Note: the PDK is modified. The flow below ran on ASAP7 with modified .lib files, in which the cells' delays, pin capacitances and power were randomly rescaled. The results are therefore not those of the original ASAP7. The other PDK files (.lef, .gds, wire RC) are unchanged.

--- src/rtl/ir_rx_pkg.sv ---
// ir_rx_pkg: shared types and helpers for the IR frame receiver.
//   state_e     : receiver FSM state (IDLE, MARK, SPACE)
//   mark_cls_e  : classification of a completed mark
//   LEN_W       : width of the saturating mark/space tick counters
//   classify()  : maps a mark length onto its class from the length windows
//   sat_inc()   : saturating increment for the LEN_W counters
package ir_rx_pkg;

    localparam int LEN_W = 8;
    localparam logic [LEN_W-1:0] LEN_MAX = '1;

    typedef enum logic [1:0] {
        IDLE  = 2'd0,
        MARK  = 2'd1,
        SPACE = 2'd2
    } state_e;

    typedef enum logic [1:0] {
        CLS_START = 2'd0,
        CLS_ONE   = 2'd1,
        CLS_ZERO  = 2'd2,
        CLS_BAD   = 2'd3
    } mark_cls_e;

    function automatic mark_cls_e classify(
        input logic [LEN_W-1:0] len,
        input int start_min, input int start_max,
        input int one_min,   input int one_max,
        input int zero_min,  input int zero_max
    );
        int l;
        l = int'(len);
        if (l >= start_min && l <= start_max)     return CLS_START;
        else if (l >= one_min && l <= one_max)    return CLS_ONE;
        else if (l >= zero_min && l <= zero_max)  return CLS_ZERO;
        else                                      return CLS_BAD;
    endfunction

    // Holds at LEN_MAX so an overlong mark or space never wraps back into a window.
    function automatic logic [LEN_W-1:0] sat_inc(input logic [LEN_W-1:0] v);
        return (v == LEN_MAX) ? v : v + 1'b1;
    endfunction

endpackage

--- src/rtl/ir_frame_rx_if.sv ---
// ir_frame_rx_if: bundle between the IR line, the receiver and its consumer.
//   serial      : raw IR line (async to clk)
//   frame_data  : last accepted payload, first received bit in MSB
//   frame_valid : frame_data holds an unconsumed frame
//   frame_ready : consumer takes the frame when high together with frame_valid
//   busy        : a frame is in progress
//   error       : one-cycle pulse on a framing/parity error
//   overrun     : one-cycle pulse when a completed frame is dropped
//   dbg_state   : receiver FSM state, for observation only
// Handshake: a frame transfers on every clk edge where frame_valid and
// frame_ready are both high; frame_valid stays high and frame_data stays stable
// until that happens, and frame_ready may be driven independently of frame_valid.
interface ir_frame_rx_if #(
    parameter int DATA_WIDTH = 23
);
    import ir_rx_pkg::*;

    logic                  serial;
    logic [DATA_WIDTH-1:0] frame_data;
    logic                  frame_valid;
    logic                  frame_ready;
    logic                  busy;
    logic                  error;
    logic                  overrun;
    state_e                dbg_state;

    modport master (
        input  serial, frame_ready,
        output frame_data, frame_valid, busy, error, overrun, dbg_state
    );

    modport slave (
        output serial, frame_ready,
        input  frame_data, frame_valid, busy, error, overrun, dbg_state
    );

endinterface

--- src/rtl/ir_tick_gen.sv ---
// ir_tick_gen: divides clk by TICK_DIV and emits a one-clk sample tick.
//   clk, reset : clock and synchronous active-high reset
//   o_tick     : registered one-cycle pulse, once every TICK_DIV clocks
module ir_tick_gen #(
    parameter int TICK_DIV = 1950
) (
    input  logic clk,
    input  logic reset,
    output logic o_tick
);

    localparam int CNT_W = (TICK_DIV > 1) ? $clog2(TICK_DIV) : 1;

    logic [CNT_W-1:0] r_cnt;
    logic             r_tick;

    always_ff @(posedge clk) begin
        if (reset) begin
            r_cnt  <= '0;
            r_tick <= 1'b0;
        end else if (r_cnt == CNT_W'(TICK_DIV - 1)) begin
            r_cnt  <= '0;
            r_tick <= 1'b1;
        end else begin
            r_cnt  <= r_cnt + 1'b1;
            r_tick <= 1'b0;
        end
    end

    assign o_tick = r_tick;

endmodule

--- src/rtl/ir_frame_rx.sv ---
// ir_frame_rx: pulse-width IR frame receiver.
// Samples the synchronised IR line once per tick, measures each mark and
// classifies it as START / ONE / ZERO from the length windows, assembles
// frames MSB-first and hands them out through a valid/ready output register.
//   clk, reset : clock and synchronous active-high reset
//   bus        : ir_frame_rx_if.master (serial in, frame handshake out,
//                busy / error / overrun status, dbg_state)
// Build option: IR_RX_PARITY_EN adds a trailing even-parity bit per frame;
// a mismatch pulses error and drops the frame.
module ir_frame_rx
    import ir_rx_pkg::*;
#(
    parameter int DATA_WIDTH = 23,
    parameter int TICK_DIV   = 1950,
    parameter int START_MIN  = 30,
    parameter int START_MAX  = 32,
    parameter int ONE_MIN    = 14,
    parameter int ONE_MAX    = 18,
    parameter int ZERO_MIN   = 6,
    parameter int ZERO_MAX   = 10,
    parameter int GAP_MAX    = 16
) (
    input logic           clk,
    input logic           reset,
    ir_frame_rx_if.master bus
);

`ifdef IR_RX_PARITY_EN
    localparam int PAR_BITS = 1;
`else
    localparam int PAR_BITS = 0;
`endif
    localparam int FRAME_BITS = DATA_WIDTH + PAR_BITS;
    localparam int CNT_W      = $clog2(FRAME_BITS + 1);

    logic [1:0]            r_sync;
    state_e                r_state;
    logic [LEN_W-1:0]      r_len;
    logic [LEN_W-1:0]      r_gap;
    logic [FRAME_BITS-1:0] r_sr;
    logic [CNT_W-1:0]      r_bit_cnt;
    logic                  r_busy;
    logic [DATA_WIDTH-1:0] r_data;
    logic                  r_valid;
    logic                  r_error;
    logic                  r_overrun;

    logic                  w_tick;
    logic                  w_line;
    mark_cls_e             w_cls;
    logic [FRAME_BITS-1:0] w_sr_next;
    logic [CNT_W-1:0]      w_cnt_next;
    logic                  w_done;
    logic [DATA_WIDTH-1:0] w_payload;
    logic                  w_par_ok;
    logic [LEN_W-1:0]      w_gap_next;

    ir_tick_gen #(.TICK_DIV(TICK_DIV)) u_tick (
        .clk    (clk),
        .reset  (reset),
        .o_tick (w_tick)
    );

    assign w_line     = r_sync[1];
    assign w_cls      = classify(r_len, START_MIN, START_MAX, ONE_MIN, ONE_MAX,
                                 ZERO_MIN, ZERO_MAX);
    assign w_sr_next  = {r_sr[FRAME_BITS-2:0], (w_cls == CLS_ONE)};
    assign w_cnt_next = r_bit_cnt + 1'b1;
    assign w_done     = (w_cnt_next == CNT_W'(FRAME_BITS));
    // Payload sits above the optional parity bit, so it is always the top bits.
    assign w_payload  = w_sr_next[FRAME_BITS-1 -: DATA_WIDTH];
    assign w_gap_next = sat_inc(r_gap);
`ifdef IR_RX_PARITY_EN
    assign w_par_ok   = ((^w_payload) == w_sr_next[0]);
`else
    assign w_par_ok   = 1'b1;
`endif

    always_ff @(posedge clk) begin
        if (reset) begin
            r_sync    <= '0;
            r_state   <= IDLE;
            r_len     <= '0;
            r_gap     <= '0;
            r_sr      <= '0;
            r_bit_cnt <= '0;
            r_busy    <= 1'b0;
            r_data    <= '0;
            r_valid   <= 1'b0;
            r_error   <= 1'b0;
            r_overrun <= 1'b0;
        end else begin
            r_sync    <= {r_sync[0], bus.serial};
            r_error   <= 1'b0;
            r_overrun <= 1'b0;
            if (r_valid && bus.frame_ready)
                r_valid <= 1'b0;

            if (w_tick) begin
                case (r_state)
                    IDLE: begin
                        if (w_line) begin
                            r_state <= MARK;
                            r_len   <= LEN_W'(1);
                        end
                    end
                    MARK: begin
                        if (w_line) begin
                            r_len <= sat_inc(r_len);
                        end else begin
                            // The first low sample already counts as one space tick.
                            r_state <= SPACE;
                            r_gap   <= LEN_W'(1);
                            case (w_cls)
                                CLS_START: begin
                                    // Also taken mid-frame: restart without error.
                                    r_sr      <= '0;
                                    r_bit_cnt <= '0;
                                    r_busy    <= 1'b1;
                                end
                                CLS_ONE, CLS_ZERO: begin
                                    if (r_busy) begin
                                        r_sr      <= w_sr_next;
                                        r_bit_cnt <= w_cnt_next;
                                        if (w_done) begin
                                            r_busy    <= 1'b0;
                                            r_bit_cnt <= '0;
                                            if (!w_par_ok) begin
                                                r_error <= 1'b1;
                                            end else if (!r_valid || bus.frame_ready) begin
                                                r_data  <= w_payload;
                                                r_valid <= 1'b1;
                                            end else begin
                                                r_overrun <= 1'b1;
                                            end
                                        end
                                    end
                                end
                                default: begin
                                    if (r_busy) begin
                                        r_error <= 1'b1;
                                        r_busy  <= 1'b0;
                                    end
                                end
                            endcase
                        end
                    end
                    SPACE: begin
                        if (w_line) begin
                            r_state <= MARK;
                            r_len   <= LEN_W'(1);
                            r_gap   <= '0;
                        end else begin
                            r_gap <= w_gap_next;
                            if (int'(w_gap_next) >= GAP_MAX) begin
                                r_state <= IDLE;
                                r_gap   <= '0;
                                if (r_busy) begin
                                    r_error <= 1'b1;
                                    r_busy  <= 1'b0;
                                end
                            end
                        end
                    end
                    default: r_state <= IDLE;
                endcase
            end
        end
    end

    assign bus.frame_data  = r_data;
    assign bus.frame_valid = r_valid;
    assign bus.busy        = r_busy;
    assign bus.error       = r_error;
    assign bus.overrun     = r_overrun;
    assign bus.dbg_state   = r_state;

endmodule

--- src/flat_wrapper.sv ---
// flat-port wrapper written by rule: the top's interface ports become plain ports
module ir_frame_rx_flat import ir_rx_pkg::*;
#(
    parameter int DATA_WIDTH = 23,
    parameter int TICK_DIV   = 1950,
    parameter int START_MIN  = 30,
    parameter int START_MAX  = 32,
    parameter int ONE_MIN    = 14,
    parameter int ONE_MAX    = 18,
    parameter int ZERO_MIN   = 6,
    parameter int ZERO_MAX   = 10,
    parameter int GAP_MAX    = 16
)
  (clk, reset, bus_serial, bus_frame_ready, bus_frame_data, bus_frame_valid, bus_busy, bus_error, bus_overrun, bus_dbg_state);
  ir_frame_rx_if #(.DATA_WIDTH(DATA_WIDTH)) bus_i ();
  input logic clk;
  input logic reset;
  input wire logic [$bits(bus_i.serial)-1:0] bus_serial;
  input wire logic [$bits(bus_i.frame_ready)-1:0] bus_frame_ready;
  output wire logic [$bits(bus_i.frame_data)-1:0] bus_frame_data;
  output wire logic [$bits(bus_i.frame_valid)-1:0] bus_frame_valid;
  output wire logic [$bits(bus_i.busy)-1:0] bus_busy;
  output wire logic [$bits(bus_i.error)-1:0] bus_error;
  output wire logic [$bits(bus_i.overrun)-1:0] bus_overrun;
  output wire logic [$bits(bus_i.dbg_state)-1:0] bus_dbg_state;
  assign bus_i.serial = bus_serial;
  assign bus_i.frame_ready = bus_frame_ready;
  assign bus_frame_data = bus_i.frame_data;
  assign bus_frame_valid = bus_i.frame_valid;
  assign bus_busy = bus_i.busy;
  assign bus_error = bus_i.error;
  assign bus_overrun = bus_i.overrun;
  assign bus_dbg_state = bus_i.dbg_state;
  ir_frame_rx #(.DATA_WIDTH(DATA_WIDTH), .TICK_DIV(TICK_DIV), .START_MIN(START_MIN), .START_MAX(START_MAX), .ONE_MIN(ONE_MIN), .ONE_MAX(ONE_MAX), .ZERO_MIN(ZERO_MIN), .ZERO_MAX(ZERO_MAX), .GAP_MAX(GAP_MAX)) u_core (.clk(clk), .reset(reset), .bus(bus_i));
endmodule
--- config.mk ---
export PLATFORM = asap7
export DESIGN_NAME = ir_frame_rx_flat
export DESIGN_NICKNAME = d
export VERILOG_FILES = /design/src/rtl/ir_rx_pkg.sv /design/src/rtl/ir_frame_rx_if.sv /design/src/rtl/ir_tick_gen.sv /design/src/rtl/ir_frame_rx.sv /design/src/flat_wrapper.sv
export SDC_FILE = /design/constraint.sdc
export NUM_CORES = 1
export LEC_CHECK = 0
export BUFFER_PORTS_ARGS = -buffer_cell BUFx2_ASAP7_75t_R
export CAP_MARGIN = 20
export CORE_MARGIN = 1
export CORE_UTILIZATION = 50
export CORNER = TC
export DETAILED_ROUTE_END_ITERATION = 12
export PLACE_DENSITY = 0.7
export SYNTH_ARGS = -nofsm -noshare
export SYNTH_HDL_FRONTEND = slang
export SYNTH_SLANG_ARGS = --single-unit
export TC_NLDM_LIB_FILES = /design/modified/asap7sc7p5t_AO_RVT_TT_nldm_211120.lib /design/modified/asap7sc7p5t_INVBUF_RVT_TT_nldm_220122.lib /design/modified/asap7sc7p5t_OA_RVT_TT_nldm_211120.lib /design/modified/asap7sc7p5t_SIMPLE_RVT_TT_nldm_211120.lib /design/modified/asap7sc7p5t_SEQ_RVT_TT_nldm_220123.lib
--- constraint.sdc ---
# times in ps, capacitances in fF
create_clock -name clk -period 360 [get_ports clk]
set_clock_uncertainty 20 [all_clocks]
set_input_delay 18 -clock clk [delete_from_list [all_inputs] [get_ports clk]]
set_output_delay 18 -clock clk [all_outputs]
set_load 5 [all_outputs]
--- asap7_excerpts/config.mk ---
# Excerpt of asap7/config.mk
# The design's config.mk overrides what is set with ?=.
export DONT_USE_CELLS          = *x1p*_ASAP7* *xp*_ASAP7*
export DONT_USE_CELLS          += SDF* ICG*
export PLACE_DENSITY ?= 0.60
export MIN_ROUTING_LAYER       ?= M2
export MIN_CLK_ROUTING_LAYER   ?= M4
export MAX_ROUTING_LAYER       ?= M7
--- asap7_excerpts/tech.lef ---
# Excerpt of asap7/lef/asap7_tech_1x_201209.lef
LAYER M1
  TYPE ROUTING ;
  DIRECTION VERTICAL ;
  PITCH 0.036 ;
  WIDTH 0.018 ;
END M1
LAYER M2
  TYPE ROUTING ;
  DIRECTION HORIZONTAL ;
  WIDTH 0.018 ;
  PITCH 0.045 0.036 ;
END M2
LAYER M3
  TYPE ROUTING ;
  DIRECTION VERTICAL ;
  PITCH 0.036 ;
  WIDTH 0.018 ;
END M3
LAYER M4
  TYPE ROUTING ;
  DIRECTION HORIZONTAL ;
  PITCH 0.048 ;
  WIDTH 0.024 ;
END M4
LAYER M5
  TYPE ROUTING ;
  DIRECTION VERTICAL ;
  PITCH 0.048 ;
  WIDTH 0.024 ;
END M5
LAYER M6
  TYPE ROUTING ;
  DIRECTION HORIZONTAL ;
  PITCH 0.064 ;
  WIDTH 0.032 ;
END M6
LAYER M7
  TYPE ROUTING ;
  DIRECTION VERTICAL ;
  PITCH 0.064 ;
  WIDTH 0.032 ;
  TYPE ROUTING ;
  DIRECTION VERTICAL ;
END M7
# Excerpt of asap7/lef/asap7sc7p5t_28_R_1x_220121a.lef
SITE asap7sc7p5t
  CLASS CORE ;
  SIZE 0.054 BY 0.270 ;
END asap7sc7p5t
--- asap7_excerpts/setRC.tcl ---
# Excerpt of asap7/setRC.tcl
# Resistance in kohm and capacitance in fF, per um of wire. Final timing uses extracted values instead.
set_layer_rc -layer M2 -resistance 4.62311E-02 -capacitance 1.84542E-01
set_layer_rc -layer M3 -resistance 3.63251E-02 -capacitance 1.53955E-01
set_layer_rc -layer M4 -resistance 2.03083E-02 -capacitance 1.89434E-01
set_layer_rc -layer M5 -resistance 1.93005E-02 -capacitance 1.71593E-01
set_layer_rc -layer M6 -resistance 1.18619E-02 -capacitance 1.76146E-01
set_layer_rc -layer M7 -resistance 1.25311E-02 -capacitance 1.47030E-01
set_wire_rc -signal -resistance 3.23151E-02 -capacitance 1.73323E-01
set_wire_rc -clock -resistance 5.13971E-02 -capacitance 1.44549E-01
--- asap7_excerpts/modified/cells.lib ---
/* modified .lib: these are not the original PDK's values */
/* Excerpt of the modified library that the flow read. It holds, for a selection of cell families,
   the type with the most instances after synthesis. It also covers part of the worst setup path
   after layout. Delay tables are given for some arcs of that path, cut to the rows and columns near
   its slews and loads. The other tables are samples, cut to their first index points. All files
   have the units and conditions of the first. Other cells, attributes and tables are omitted. */
/* /design/modified/asap7sc7p5t_AO_RVT_TT_nldm_211120.lib (modified) */
library (asap7sc7p5t_AO_RVT_TT_nldm_211120) {
  delay_model : table_lookup;
  capacitive_load_unit (1,ff);
  leakage_power_unit : "1pW";
  time_unit : "1ps";
  voltage_unit : "1V";
  input_threshold_pct_fall : 50;
  input_threshold_pct_rise : 50;
  nom_voltage : 0.7;
  output_threshold_pct_fall : 50;
  output_threshold_pct_rise : 50;
  slew_lower_threshold_pct_fall : 10;
  slew_lower_threshold_pct_rise : 10;
  slew_upper_threshold_pct_fall : 90;
  slew_upper_threshold_pct_rise : 90;
  lu_table_template (delay_template_7x7_x1) {
    variable_1 : input_net_transition;
    variable_2 : total_output_net_capacitance;
  }
  power_lut_template (power_template_7x7_x1) {
    variable_1 : input_transition_time;
    variable_2 : total_output_net_capacitance;
  }
  cell (AO21x1_ASAP7_75t_R) {
    area : 0.08748;
    leakage_power () {
      value : 198.986;
    }
    pin (Y) {
      direction : output;
      function : "(A1 * A2) + (B)";
      timing () {
        related_pin : "A1";
        timing_sense : positive_unate;
        timing_type : combinational;
        cell_fall (delay_template_7x7_x1) {
          index_1 ("5, 10, 20, 40");
          index_2 ("0.72, 1.44");
          values ( \
            "9.85155, 11.3704", \
            "10.5843, 12.1051", \
            "12.2136, 13.7286", \
            "14.9598, 16.5264" \
          );
        }
      }
      internal_power () {
        related_pin : "B";
        when : "(!A1 * !A2)";
        rise_power (power_template_7x7_x1) {
          index_1 ("5, 10");
          index_2 ("0.72, 1.44");
          values ( \
            "0.18193, 0.189227", \
            "0.174442, 0.181327" \
          );
        }
      }
    }
    pin (A1) {
      direction : input;
      capacitance : 0.483742;
    }
    pin (A2) {
      direction : input;
      capacitance : 0.495917;
    }
    pin (B) {
      direction : input;
      capacitance : 0.496541;
    }
  }
  cell (AOI21x1_ASAP7_75t_R) {
    area : 0.11664;
    pin (Y) {
      direction : output;
      function : "(!A1 * !B) + (!A2 * !B)";
      timing () {
        related_pin : "A1";
        timing_sense : negative_unate;
        timing_type : combinational;
        cell_fall (delay_template_7x7_x1) {
          index_1 ("40, 80, 160");
          index_2 ("5.76, 11.52, 23.04");
          values ( \
            "17.1146, 25.2579, 41.4853", \
            "22.5229, 32.0362, 48.2409", \
            "29.7968, 42.3066, 61.9355" \
          );
        }
      }
    }
    pin (A1) {
      direction : input;
      capacitance : 0.967892;
    }
    pin (A2) {
      direction : input;
      capacitance : 0.838061;
    }
    pin (B) {
      direction : input;
      capacitance : 0.986902;
    }
  }
}
/* /design/modified/asap7sc7p5t_INVBUF_RVT_TT_nldm_220122.lib (modified) */
library (asap7sc7p5t_INVBUF_RVT_TT_nldm_211120) {
  lu_table_template (delay_template_7x7_x1) {
    variable_1 : input_net_transition;
    variable_2 : total_output_net_capacitance;
  }
  cell (BUFx2_ASAP7_75t_R) {
    area : 0.0729;
    leakage_power () {
      value : 222.374;
    }
    pin (Y) {
      direction : output;
      function : "A";
      timing () {
        related_pin : "A";
        timing_sense : positive_unate;
        timing_type : combinational;
        cell_rise (delay_template_7x7_x1) {
          index_1 ("5, 10");
          index_2 ("1.44, 2.88, 5.76");
          values ( \
            "9.08372, 10.8622, 14.067", \
            "10.0372, 11.7783, 15.0419" \
          );
        }
      }
    }
    pin (A) {
      direction : input;
      capacitance : 0.496879;
    }
  }
  cell (INVx1_ASAP7_75t_R) {
    area : 0.04374;
    leakage_power () {
      value : 81.8541;
    }
    pin (Y) {
      direction : output;
      function : "!A";
      timing () {
        related_pin : "A";
        timing_sense : negative_unate;
        timing_type : combinational;
        cell_rise (delay_template_7x7_x1) {
          index_1 ("5, 10");
          index_2 ("0.72, 1.44, 2.88");
          values ( \
            "3.45357, 4.92063, 7.78775", \
            "4.34968, 5.80795, 8.65645" \
          );
        }
      }
    }
    pin (A) {
      direction : input;
      capacitance : 0.43395;
    }
  }
}
/* /design/modified/asap7sc7p5t_OA_RVT_TT_nldm_211120.lib (modified) */
library (asap7sc7p5t_OA_RVT_TT_nldm_211120) {
  lu_table_template (delay_template_7x7_x1) {
    variable_1 : input_net_transition;
    variable_2 : total_output_net_capacitance;
  }
  cell (OA211x2_ASAP7_75t_R) {
    area : 0.11664;
    leakage_power () {
      value : 198.058;
    }
    pin (Y) {
      direction : output;
      function : "(A1 * B * C) + (A2 * B * C)";
      timing () {
        related_pin : "A1";
        timing_sense : positive_unate;
        timing_type : combinational;
        cell_fall (delay_template_7x7_x1) {
          index_1 ("40, 80");
          index_2 ("1.44, 2.88");
          values ( \
            "33.7797, 37.0569", \
            "40.6531, 44.1172" \
          );
        }
      }
    }
    pin (A1) {
      direction : input;
      capacitance : 0.429521;
    }
    pin (A2) {
      direction : input;
      capacitance : 0.454879;
    }
    pin (B) {
      direction : input;
      capacitance : 0.346555;
    }
    pin (C) {
      direction : input;
      capacitance : 0.35592;
    }
  }
}
/* /design/modified/asap7sc7p5t_SIMPLE_RVT_TT_nldm_211120.lib (modified) */
library (asap7sc7p5t_SIMPLE_RVT_TT_nldm_211120) {
  lu_table_template (delay_template_7x7_x1) {
    variable_1 : input_net_transition;
    variable_2 : total_output_net_capacitance;
  }
  power_lut_template (power_template_7x7_x1) {
    variable_1 : input_transition_time;
    variable_2 : total_output_net_capacitance;
  }
  cell (AND4x1_ASAP7_75t_R) {
    area : 0.10206;
    leakage_power () {
      value : 142.798;
    }
    pin (Y) {
      direction : output;
      function : "(A * B * C * D)";
      timing () {
        related_pin : "A";
        timing_sense : positive_unate;
        timing_type : combinational;
        cell_rise (delay_template_7x7_x1) {
          index_1 ("5, 10");
          index_2 ("0.72, 1.44");
          values ( \
            "14.2647, 16.4991", \
            "14.8761, 17.1296" \
          );
        }
      }
    }
    pin (A) {
      direction : input;
      capacitance : 0.42218;
    }
    pin (B) {
      direction : input;
      capacitance : 0.39229;
    }
    pin (C) {
      direction : input;
      capacitance : 0.390006;
    }
    pin (D) {
      direction : input;
      capacitance : 0.403123;
    }
  }
  cell (NAND2x1_ASAP7_75t_R) {
    area : 0.08748;
    leakage_power () {
      value : 154.188;
    }
    pin (Y) {
      direction : output;
      function : "(!A) + (!B)";
    }
    pin (A) {
      direction : input;
      capacitance : 0.712932;
    }
    pin (B) {
      direction : input;
      capacitance : 0.713038;
    }
  }
  cell (NAND3x1_ASAP7_75t_R) {
    area : 0.16038;
    pin (Y) {
      direction : output;
      function : "(!A) + (!B) + (!C)";
      timing () {
        related_pin : "B";
        timing_sense : negative_unate;
        timing_type : combinational;
        cell_rise (delay_template_7x7_x1) {
          index_1 ("5, 10");
          index_2 ("5.76, 11.52, 23.04, 46.08");
          values ( \
            "19.2872, 32.781, 59.7062, 113.495", \
            "20.322, 33.8176, 60.7257, 114.53" \
          );
        }
      }
    }
    pin (A) {
      direction : input;
      capacitance : 0.931378;
    }
    pin (B) {
      direction : input;
      capacitance : 0.907438;
    }
    pin (C) {
      direction : input;
      capacitance : 0.86976;
    }
  }
  cell (NOR2x1_ASAP7_75t_R) {
    area : 0.08748;
    leakage_power () {
      value : 123.915;
    }
    pin (Y) {
      direction : output;
      function : "(!A * !B)";
      timing () {
        related_pin : "B";
        timing_sense : negative_unate;
        timing_type : combinational;
        cell_fall (delay_template_7x7_x1) {
          index_1 ("40, 80");
          index_2 ("1.44, 2.88");
          values ( \
            "18.3999, 24.632", \
            "24.4029, 32.9981" \
          );
        }
      }
      internal_power () {
        related_pin : "B";
        rise_power (power_template_7x7_x1) {
          index_1 ("5, 10");
          index_2 ("0.72, 1.44");
          values ( \
            "0.33756, 0.344175", \
            "0.326858, 0.337037" \
          );
        }
      }
    }
    pin (A) {
      direction : input;
      capacitance : 0.801088;
    }
    pin (B) {
      direction : input;
      capacitance : 0.813744;
    }
  }
  cell (OR3x1_ASAP7_75t_R) {
    area : 0.08748;
    leakage_power () {
      value : 211.403;
    }
    pin (Y) {
      direction : output;
      function : "(A) + (B) + (C)";
      timing () {
        related_pin : "C";
        timing_sense : positive_unate;
        timing_type : combinational;
        cell_fall (delay_template_7x7_x1) {
          index_1 ("20, 40");
          index_2 ("0.72, 1.44, 2.88");
          values ( \
            "18.6975, 20.8526, 24.4079", \
            "20.9102, 23.0866, 26.6665" \
          );
        }
      }
    }
    pin (A) {
      direction : input;
      capacitance : 0.538273;
    }
    pin (B) {
      direction : input;
      capacitance : 0.503286;
    }
    pin (C) {
      direction : input;
      capacitance : 0.503547;
    }
  }
  cell (XNOR2x1_ASAP7_75t_R) {
    area : 0.17496;
    leakage_power () {
      value : 336.905;
    }
    pin (Y) {
      direction : output;
      function : "(A * B) + (!A * !B)";
      timing () {
        related_pin : "A";
        timing_sense : positive_unate;
        timing_type : combinational;
        when : "B";
        cell_rise (delay_template_7x7_x1) {
          index_1 ("5, 10");
          index_2 ("0.72, 1.44, 2.88");
          values ( \
            "17.9167, 19.9365, 23.1593", \
            "19.251, 21.182, 24.4789" \
          );
        }
      }
    }
    pin (A) {
      direction : input;
      capacitance : 1.32202;
    }
    pin (B) {
      direction : input;
      capacitance : 1.31922;
    }
  }
}
/* /design/modified/asap7sc7p5t_SEQ_RVT_TT_nldm_220123.lib (modified) */
library (asap7sc7p5t_SEQ_RVT_TT_nldm_220123) {
  lu_table_template (delay_template_7x7) {
    variable_1 : input_net_transition;
    variable_2 : total_output_net_capacitance;
  }
  power_lut_template (passive_power_template_7x1) {
    variable_1 : input_transition_time;
  }
  cell (DFFHQNx1_ASAP7_75t_R) {
    area : 0.2916;
    leakage_power () {
      value : 510.016;
    }
    pin (QN) {
      direction : output;
      function : "IQN";
      timing () {
        related_pin : "CLK";
        timing_sense : non_unate;
        timing_type : rising_edge;
        cell_rise (delay_template_7x7) {
          index_1 ("5, 10, 20");
          index_2 ("2.88, 5.76");
          values ( \
            "49.5468, 60.5921", \
            "50.9851, 62.0289", \
            "53.6899, 64.7346" \
          );
        }
      }
    }
    pin (CLK) {
      direction : input;
      capacitance : 0.507968;
      internal_power () {
        when : "(!D * !QN)";
        fall_power (passive_power_template_7x1) {
          index_1 ("5, 10");
          values ( \
            "0.918139, 0.912648" \
          );
        }
      }
    }
    pin (D) {
      direction : input;
      capacitance : 0.59794;
    }
    ff (IQN,IQNN) {
      clocked_on : "CLK";
      next_state : "!D";
    }
  }
}
Results with the modified .lib:
Word level (Yosys, flattened, before mapping). Cells that the tools add are included.

Register bits after elaboration: 86. Bits in latches: 0. Memory bits (writable): 0. Bits in read-only memories: 0. Input port bits: 4. Logic and storage cells: 115. Memories kept: 0.

Add/subtract/negate cells: 4. Multipliers: 0. Div/mod/pow operators: 0. Order comparisons: 7. Equal/unequal tests: 17. Shift operators: 0. Muxes and demuxes: 45. Bitwise gates (word level): 6. Reductions and logical operators: 23.

Operators by type and width (count): 2-to-1 mux 8 bit (7); case mux 22 bit (2 select lines) (1); case mux 8 bit (2 select lines) (2); 2-to-1 mux 22 bit (1); 2-to-1 mux 1 bit (21); adder 8 x 1 -> 8 bit (second input constant) (2); == test 8 bit (second input constant) (2); >= comparator 8 x 5 -> 1 bit (second input constant) (2); AND reduction 5 bit (3); 2-to-1 mux 2 bit (6); adder 11 x 1 -> 11 bit (second input constant) (1); == test 11 bit (second input constant) (1); 2-to-1 mux 5 bit (2); inequality test 2 x 1 -> 1 bit (second input constant) (5); case mux 5 bit (2 select lines) (1); >= comparator 8 x 3 -> 1 bit (second input constant) (1); >= comparator 8 x 4 -> 1 bit (second input constant) (1); less-or-equal comparator 8 x 4 -> 1 bit (second input constant) (1); less-or-equal comparator 8 x 5 -> 1 bit (second input constant) (1); less-or-equal comparator 8 x 6 -> 1 bit (second input constant) (1); OR reduction 2 bit (4); AND reduction 7 bit (1); OR reduction 7 bit (1); inequality test 2 bit (second input constant) (3); other kinds (16) (31).

Depth between registers and ports, before layout.
Depth after elaboration: 11. Gate-level depth with buffers: 8. Depth with buffers taken out: 6.

Cells and area by module. A second synthesis with hierarchy kept.

Cell total of the unflattened synthesis: 480. Area total of the unflattened synthesis: 60.434 um2.

Modules (own cells, without submodules): ir_frame_rx (instances 1, cells an instance 416, area an instance 52.298 um2, seq. area each 20.412 um2); ir_tick_gen (instances 1, cells an instance 64, area an instance 8.136 um2, seq. area each 3.499 um2).

Worst setup path after synthesis. OpenSTA, ideal clock, no wires.

Kind: register -> register. From: register u_core.r_len[1]. To: register u_core.r_len[0]. Setup time: 6.1 ps. Arrival time: 182.3 ps. Data required time: 333.9 ps. Slack: 151.6 ps. Stages on the path, launching flop included: 8. Path buffers: 1. Period minus slack after synthesis: 208.4 ps. Path through: DFFHQNx1 OR3x1 OR4x2 OA21x2 AOI21x1 OR3x1 OA211x2 BUFx6f.

Cells in the longest elaborated chain, start to end: 3.

RTL lines: start: declaration (line ir_frame_rx.sv:38) `logic [LEN_W-1:0] r_len;`; start signal: assignment (line ir_frame_rx.sv:109) `r_len <= sat_inc(r_len);`; == test 8 bit (line ir_rx_pkg.sv:41) `return (v == LEN_MAX) ? v : v + 1'b1;`; inequality test 2 bit (no line); AND reduction 5 bit (no line).

Every way passes these cells. A chain may end at the register's enable or synchronous reset.

Final worst setup path.
From: register u_core.r_len[1]. To: register u_core.r_bit_cnt[3].

Cells in the longest elaborated chain, start to end: 9. Elaborated cells between the ends (all ways): 20. Those cells by class: 6 x order compare; 3 x eq/ne; 4 x mux; 7 x reduce/logical.

RTL lines: >= comparator 8 x 3 -> 1 bit or less-or-equal comparator 8 x 4 -> 1 bit (tied branches) (line ir_rx_pkg.sv:35) `else if (l >= zero_min && l <= zero_max) return CLS_ZERO;`; logical AND 1 bit (line ir_rx_pkg.sv:35); 2-to-1 mux 1 bit (line ir_rx_pkg.sv:35); 2-to-1 mux 2 bit (line ir_rx_pkg.sv:34) `else if (l >= one_min && l <= one_max) return CLS_ONE;`; 2-to-1 mux 2 bit (*) (line ir_rx_pkg.sv:33) `if (l >= start_min && l <= start_max) return CLS_START;`; == test 2 bit or == test 2 x 1 -> 1 bit (tied branches) (line ir_frame_rx.sv:114) `case (w_cls)`; OR reduction 2 bit (line ir_frame_rx.sv:114); inequality test 2 x 1 -> 1 bit (no line) or nonzero test 2 bit (tied branches); AND reduction 5 bit (no line); end signal: assignment (line ir_frame_rx.sv:124) `r_bit_cnt <= w_cnt_next;`; end: declaration (line ir_frame_rx.sv:41) `logic [CNT_W-1:0] r_bit_cnt;`.

Every way passes the cells marked *; elsewhere a longest branch is shown, timed or not.

The excerpt's cells in the synthesized netlist.
Instances and area: DFFHQNx1 (count 82, total area 23.911 um2); NOR2x1 (count 56, total area 4.899 um2); AO21x1 (count 55, total area 4.811 um2); INVx1 (count 53, total area 2.318 um2); BUFx2 (count 43, total area 3.135 um2); AND4x1 (count 29, total area 2.960 um2); OA211x2 (count 25, total area 2.916 um2); OR3x1 (count 19, total area 1.662 um2); NAND2x1 (count 17, total area 1.487 um2); AOI21x1 (count 9, total area 1.050 um2); XNOR2x1 (count 3, total area 0.525 um2); NAND3x1 (count 2, total area 0.321 um2); types not in the excerpt (23) (count 86, total area 9.404 um2); all cells (count 479, total area 59.399 um2).

Worst setup path after layout, arc by arc. With extracted wires. A load is pins plus wire; the timer also models wire resistance, so a delay can differ from the table's value at that load.

Kind: register -> register. Launch clock arrival: 32.6 ps.

Arc by arc: DFFHQNx1 (pins CLK->QN, edge in and out rise->rise, wire delay to the input 0.0 ps, input slew 14.7 ps, load capacitance 5.21 fF, arc delay 60.9 ps); NOR2x1 (pins B->Y, edge in and out rise->fall, wire delay to the input 0.5 ps, input slew 48.4 ps, load capacitance 2.29 fF, arc delay 23.5 ps); OR3x1 (pins C->Y, edge in and out fall->fall, wire delay to the input 0.2 ps, input slew 26.0 ps, load capacitance 1.71 fF, arc delay 22.1 ps); AO21x1 (pins A1->Y, edge in and out fall->fall, wire delay to the input 0.2 ps, input slew 11.7 ps, load capacitance 1.36 fF, arc delay 12.2 ps); NAND3x1 (pins B->Y, edge in and out fall->rise, wire delay to the input 0.1 ps, input slew 7.1 ps, load capacitance 14.97 fF, arc delay 39.4 ps); AOI21x1 (pins A1->Y, edge in and out rise->fall, wire delay to the input 3.7 ps, input slew 90.5 ps, load capacitance 15.76 fF, arc delay 38.3 ps); OA211x2 (pins A1->Y, edge in and out fall->fall, wire delay to the input 2.1 ps, input slew 59.4 ps, load capacitance 0.64 fF, arc delay 35.2 ps).

Arrival time: 271.0 ps. Data required time: 368.6 ps. Slack: 97.6 ps.

Results with the modified .lib:
==> metrics <==
share of the synthesized area in the top cell type 0.403; Die Y about 13 um; post-synth top area cell DFFHQNx1; n_diodes 0; max_cap viols 0; hold path endpoint u_core.bus.frame_valid; Max IR drop VDD ~5 mV; Ports 33; R2R depth 6; vias 3,855; unique cell type count in the Yosys netlist 35; routed wl M3 446 um; hold path cells 2; clk root buf BUFx4; Hold Vio Cnt, Final 0; Core Region ~120 sq um; DP HPWL 633 um; Wirelength per Cell ~1.6 um; number of synthesized register bits 82; fillers roughly 630; total CTS buffers 9; final hold slack ~1.2 ps; Synth top cells by count DFFHQNx1, NOR2x1, AO21x1; area occupied by multi-input gates just under 30 sq um; RD Place Congestion 0.528; CP Data Required Time ~370 ps; die width 12.9 um; Detailed Routing Iterations Pass 1 4; drt via density 6.75; syn avg cell area 0.124 sq um; worst slew pin tran between 100 and 150 ps; Placed Area slightly above 60 sq um; crit start category flop; effective utilization at floorplan 0.507; CTS H-Tree Depth 3; routed length on M2 around 400 um; final worst-path cycle share 0.729; M4 WL around 63 um; Die Area 166 sq um; final-stage net count 490; TritonCTS clock tree built; setup repair bufs after CTS 0; CP Class flop to flop; Crit Reg-Reg Endpoint u_core.r_bit_cnt[3]; most used standard cell by instance count after synthesis DFFHQNx1; synth top area cells DFFHQNx1, NOR2x1, AO21x1; Max Fanout on Critical Path 26; Tightest Hold Check Type input port to flop; Slew headroom 0.630; # setup viols final 0; first-pass GRT wire length 1.60 mm; Clock Sinks 82; PwrDens 9850 nW/um^2; Sequential Area 23.9 sq um; clock-pin slew on the worst setup and hold paths 15 ps; WL final 937 um; HP Start reset; PnR Total Power 629 uW; Leak 106 nW; I/O Buffers 32; status complete, no violations; Clock Latency Late Sink roughly 33 ps; final core utilization 0.545; cell count after synthesis 479; RR Startpoint u_core.r_len[1]; fmax about 3800 MHz; CP Capture Type flop; gr ovfl total 0; Synth Flop Type DFFHQNx1; DR DRC count 0; initial DRC count 94; worst endpoint data arrival time approximately 270 ps; Netlist Area Pre-Place 59.4 sq um; layout cell share with drive strength beyond 1 0.248; Max clock buf depth 2; fin crit period 262 ps; Slew Viols, Final 0; Total GRT Usage 0.0719; RSZ-0062 raised after global routing no; syn_nets 483; Ys Warns 1; Routed Antenna Nets 0; P&R area growth vs syn 7.51%; post-route cell area 63.9 sq um; R2R Setup Slk 98 ps; largest net degree at the start of global routing 46; Core Rows 40; number of global-route vias before repair roughly 3,600; register area share after synthesis 0.403; setup TNS 0 ps; ys async rst share 0
## how the worst max path moves through the flow
stage	start	endpoint	slack, ps
floorplan	u_core.r_len[1]	u_core.r_len[0]	152
global placement	u_core.r_len[1]	u_core.r_bit_cnt[3]	108
detailed placement	u_core.r_len[1]	u_core.r_bit_cnt[3]	105
CTS	u_core.r_len[1]	u_core.r_bit_cnt[3]	103
global route	u_core.r_len[1]	u_core.r_bit_cnt[3]	88
finish	u_core.r_len[1]	u_core.r_bit_cnt[3]	98
## report_power, final
part | internal, mW | switching [mW] | total [mW]
Clock | 0.0785 | 0.102 | 0.181
Combinational | 0.00446 | 0.00632 | 0.0108
Sequential | 0.436 | 0.00133 | 0.437
## layer usage
layer / vias up / share of wire / global-route usage
M1: 1642 / - / -
M2: 2037 / 0.44 / 0.166
M3: 148 / 0.48 / 0.140
M4: 28 / 0.067 / 0.0238
M5: 0 / 0.020 / 0.0221
M6: 0 / 0 / 0
M7: - / 0 / 0
## cells in the final DEF (no fill, tap or decap), types with 10 or more instances in the layout
| cell | n |
|---|---|
| AO21x1 | 55 |
| AND4x1 | 29 |
| INVx1 | 53 |
| AND2x2 | 15 |
| DFFHQNx1 | 82 |
| NAND2x1 | 17 |
| NOR2x1 | 56 |
| OA211x2 | 25 |
| OR3x1 | 19 |
| AND3x1 | 16 |
| BUFx2 | 40 |
| BUFx4 | 10 |
## layout make-up
| class | count | area share |
|---|---|---|
| Inverter | 54 | 0.0377 |
| Tap cell | 80 | 0.0365 |
| Timing Repair Buffer | 42 | 0.0484 |
| Clock inverter | 5 | 0.0221 |
| Clock buffer | 11 | 0.0178 |
| Multi-Input combinational cell | 297 | 0.463 |
| Sequential cell | 82 | 0.374 |
## critical path, stage by stage, from the launching register on
cell and delay (ps):
DFFHQNx1 61, NOR2x1 24, OR3x1 22, AO21x1 12
NAND3x1 39, AOI21x1 38, OA211x2 35
## sequential cells by signal, indices dropped and copies added (netlist names), 2 cells and up
name and cells:
u_core.bus.frame_data 23, u_core.r_sr 22, u_core.u_tick.r_cnt 11, u_core.r_len 8, u_core.r_bit_cnt 5, u_core.r_gap 4, u_core.bus.dbg_state 2, u_core.r_sync 2
## logic make-up after synthesis
| kind of cell | count (synthesis) | share of synthesized area |
|---|---|---|
| and+or+nand+nor | 182 | 0.290 |
| AOI/OAI and AO/OA | 111 | 0.197 |
| buffers and inverters | 100 | 0.0997 |
| DFF | 82 | 0.403 |
| xor gates and xnor gates | 4 | 0.0115 |
## through the flow
stage                     std cells  worst slack (ps)
after global routing            571              87.7
after CTS                       571               103
final                           571              97.6
after global placement          547               108
after detailed placement        547               105
after floorplan                 479               152
## what timing repair did
item / 4_1_cts / 5_1_grt
hold buffers: 8 / 0
resized for setup: 0 / 0
endpoints found under the hold margin: 3 / 0
Note: power is estimated with default switching activity, not from simulation.
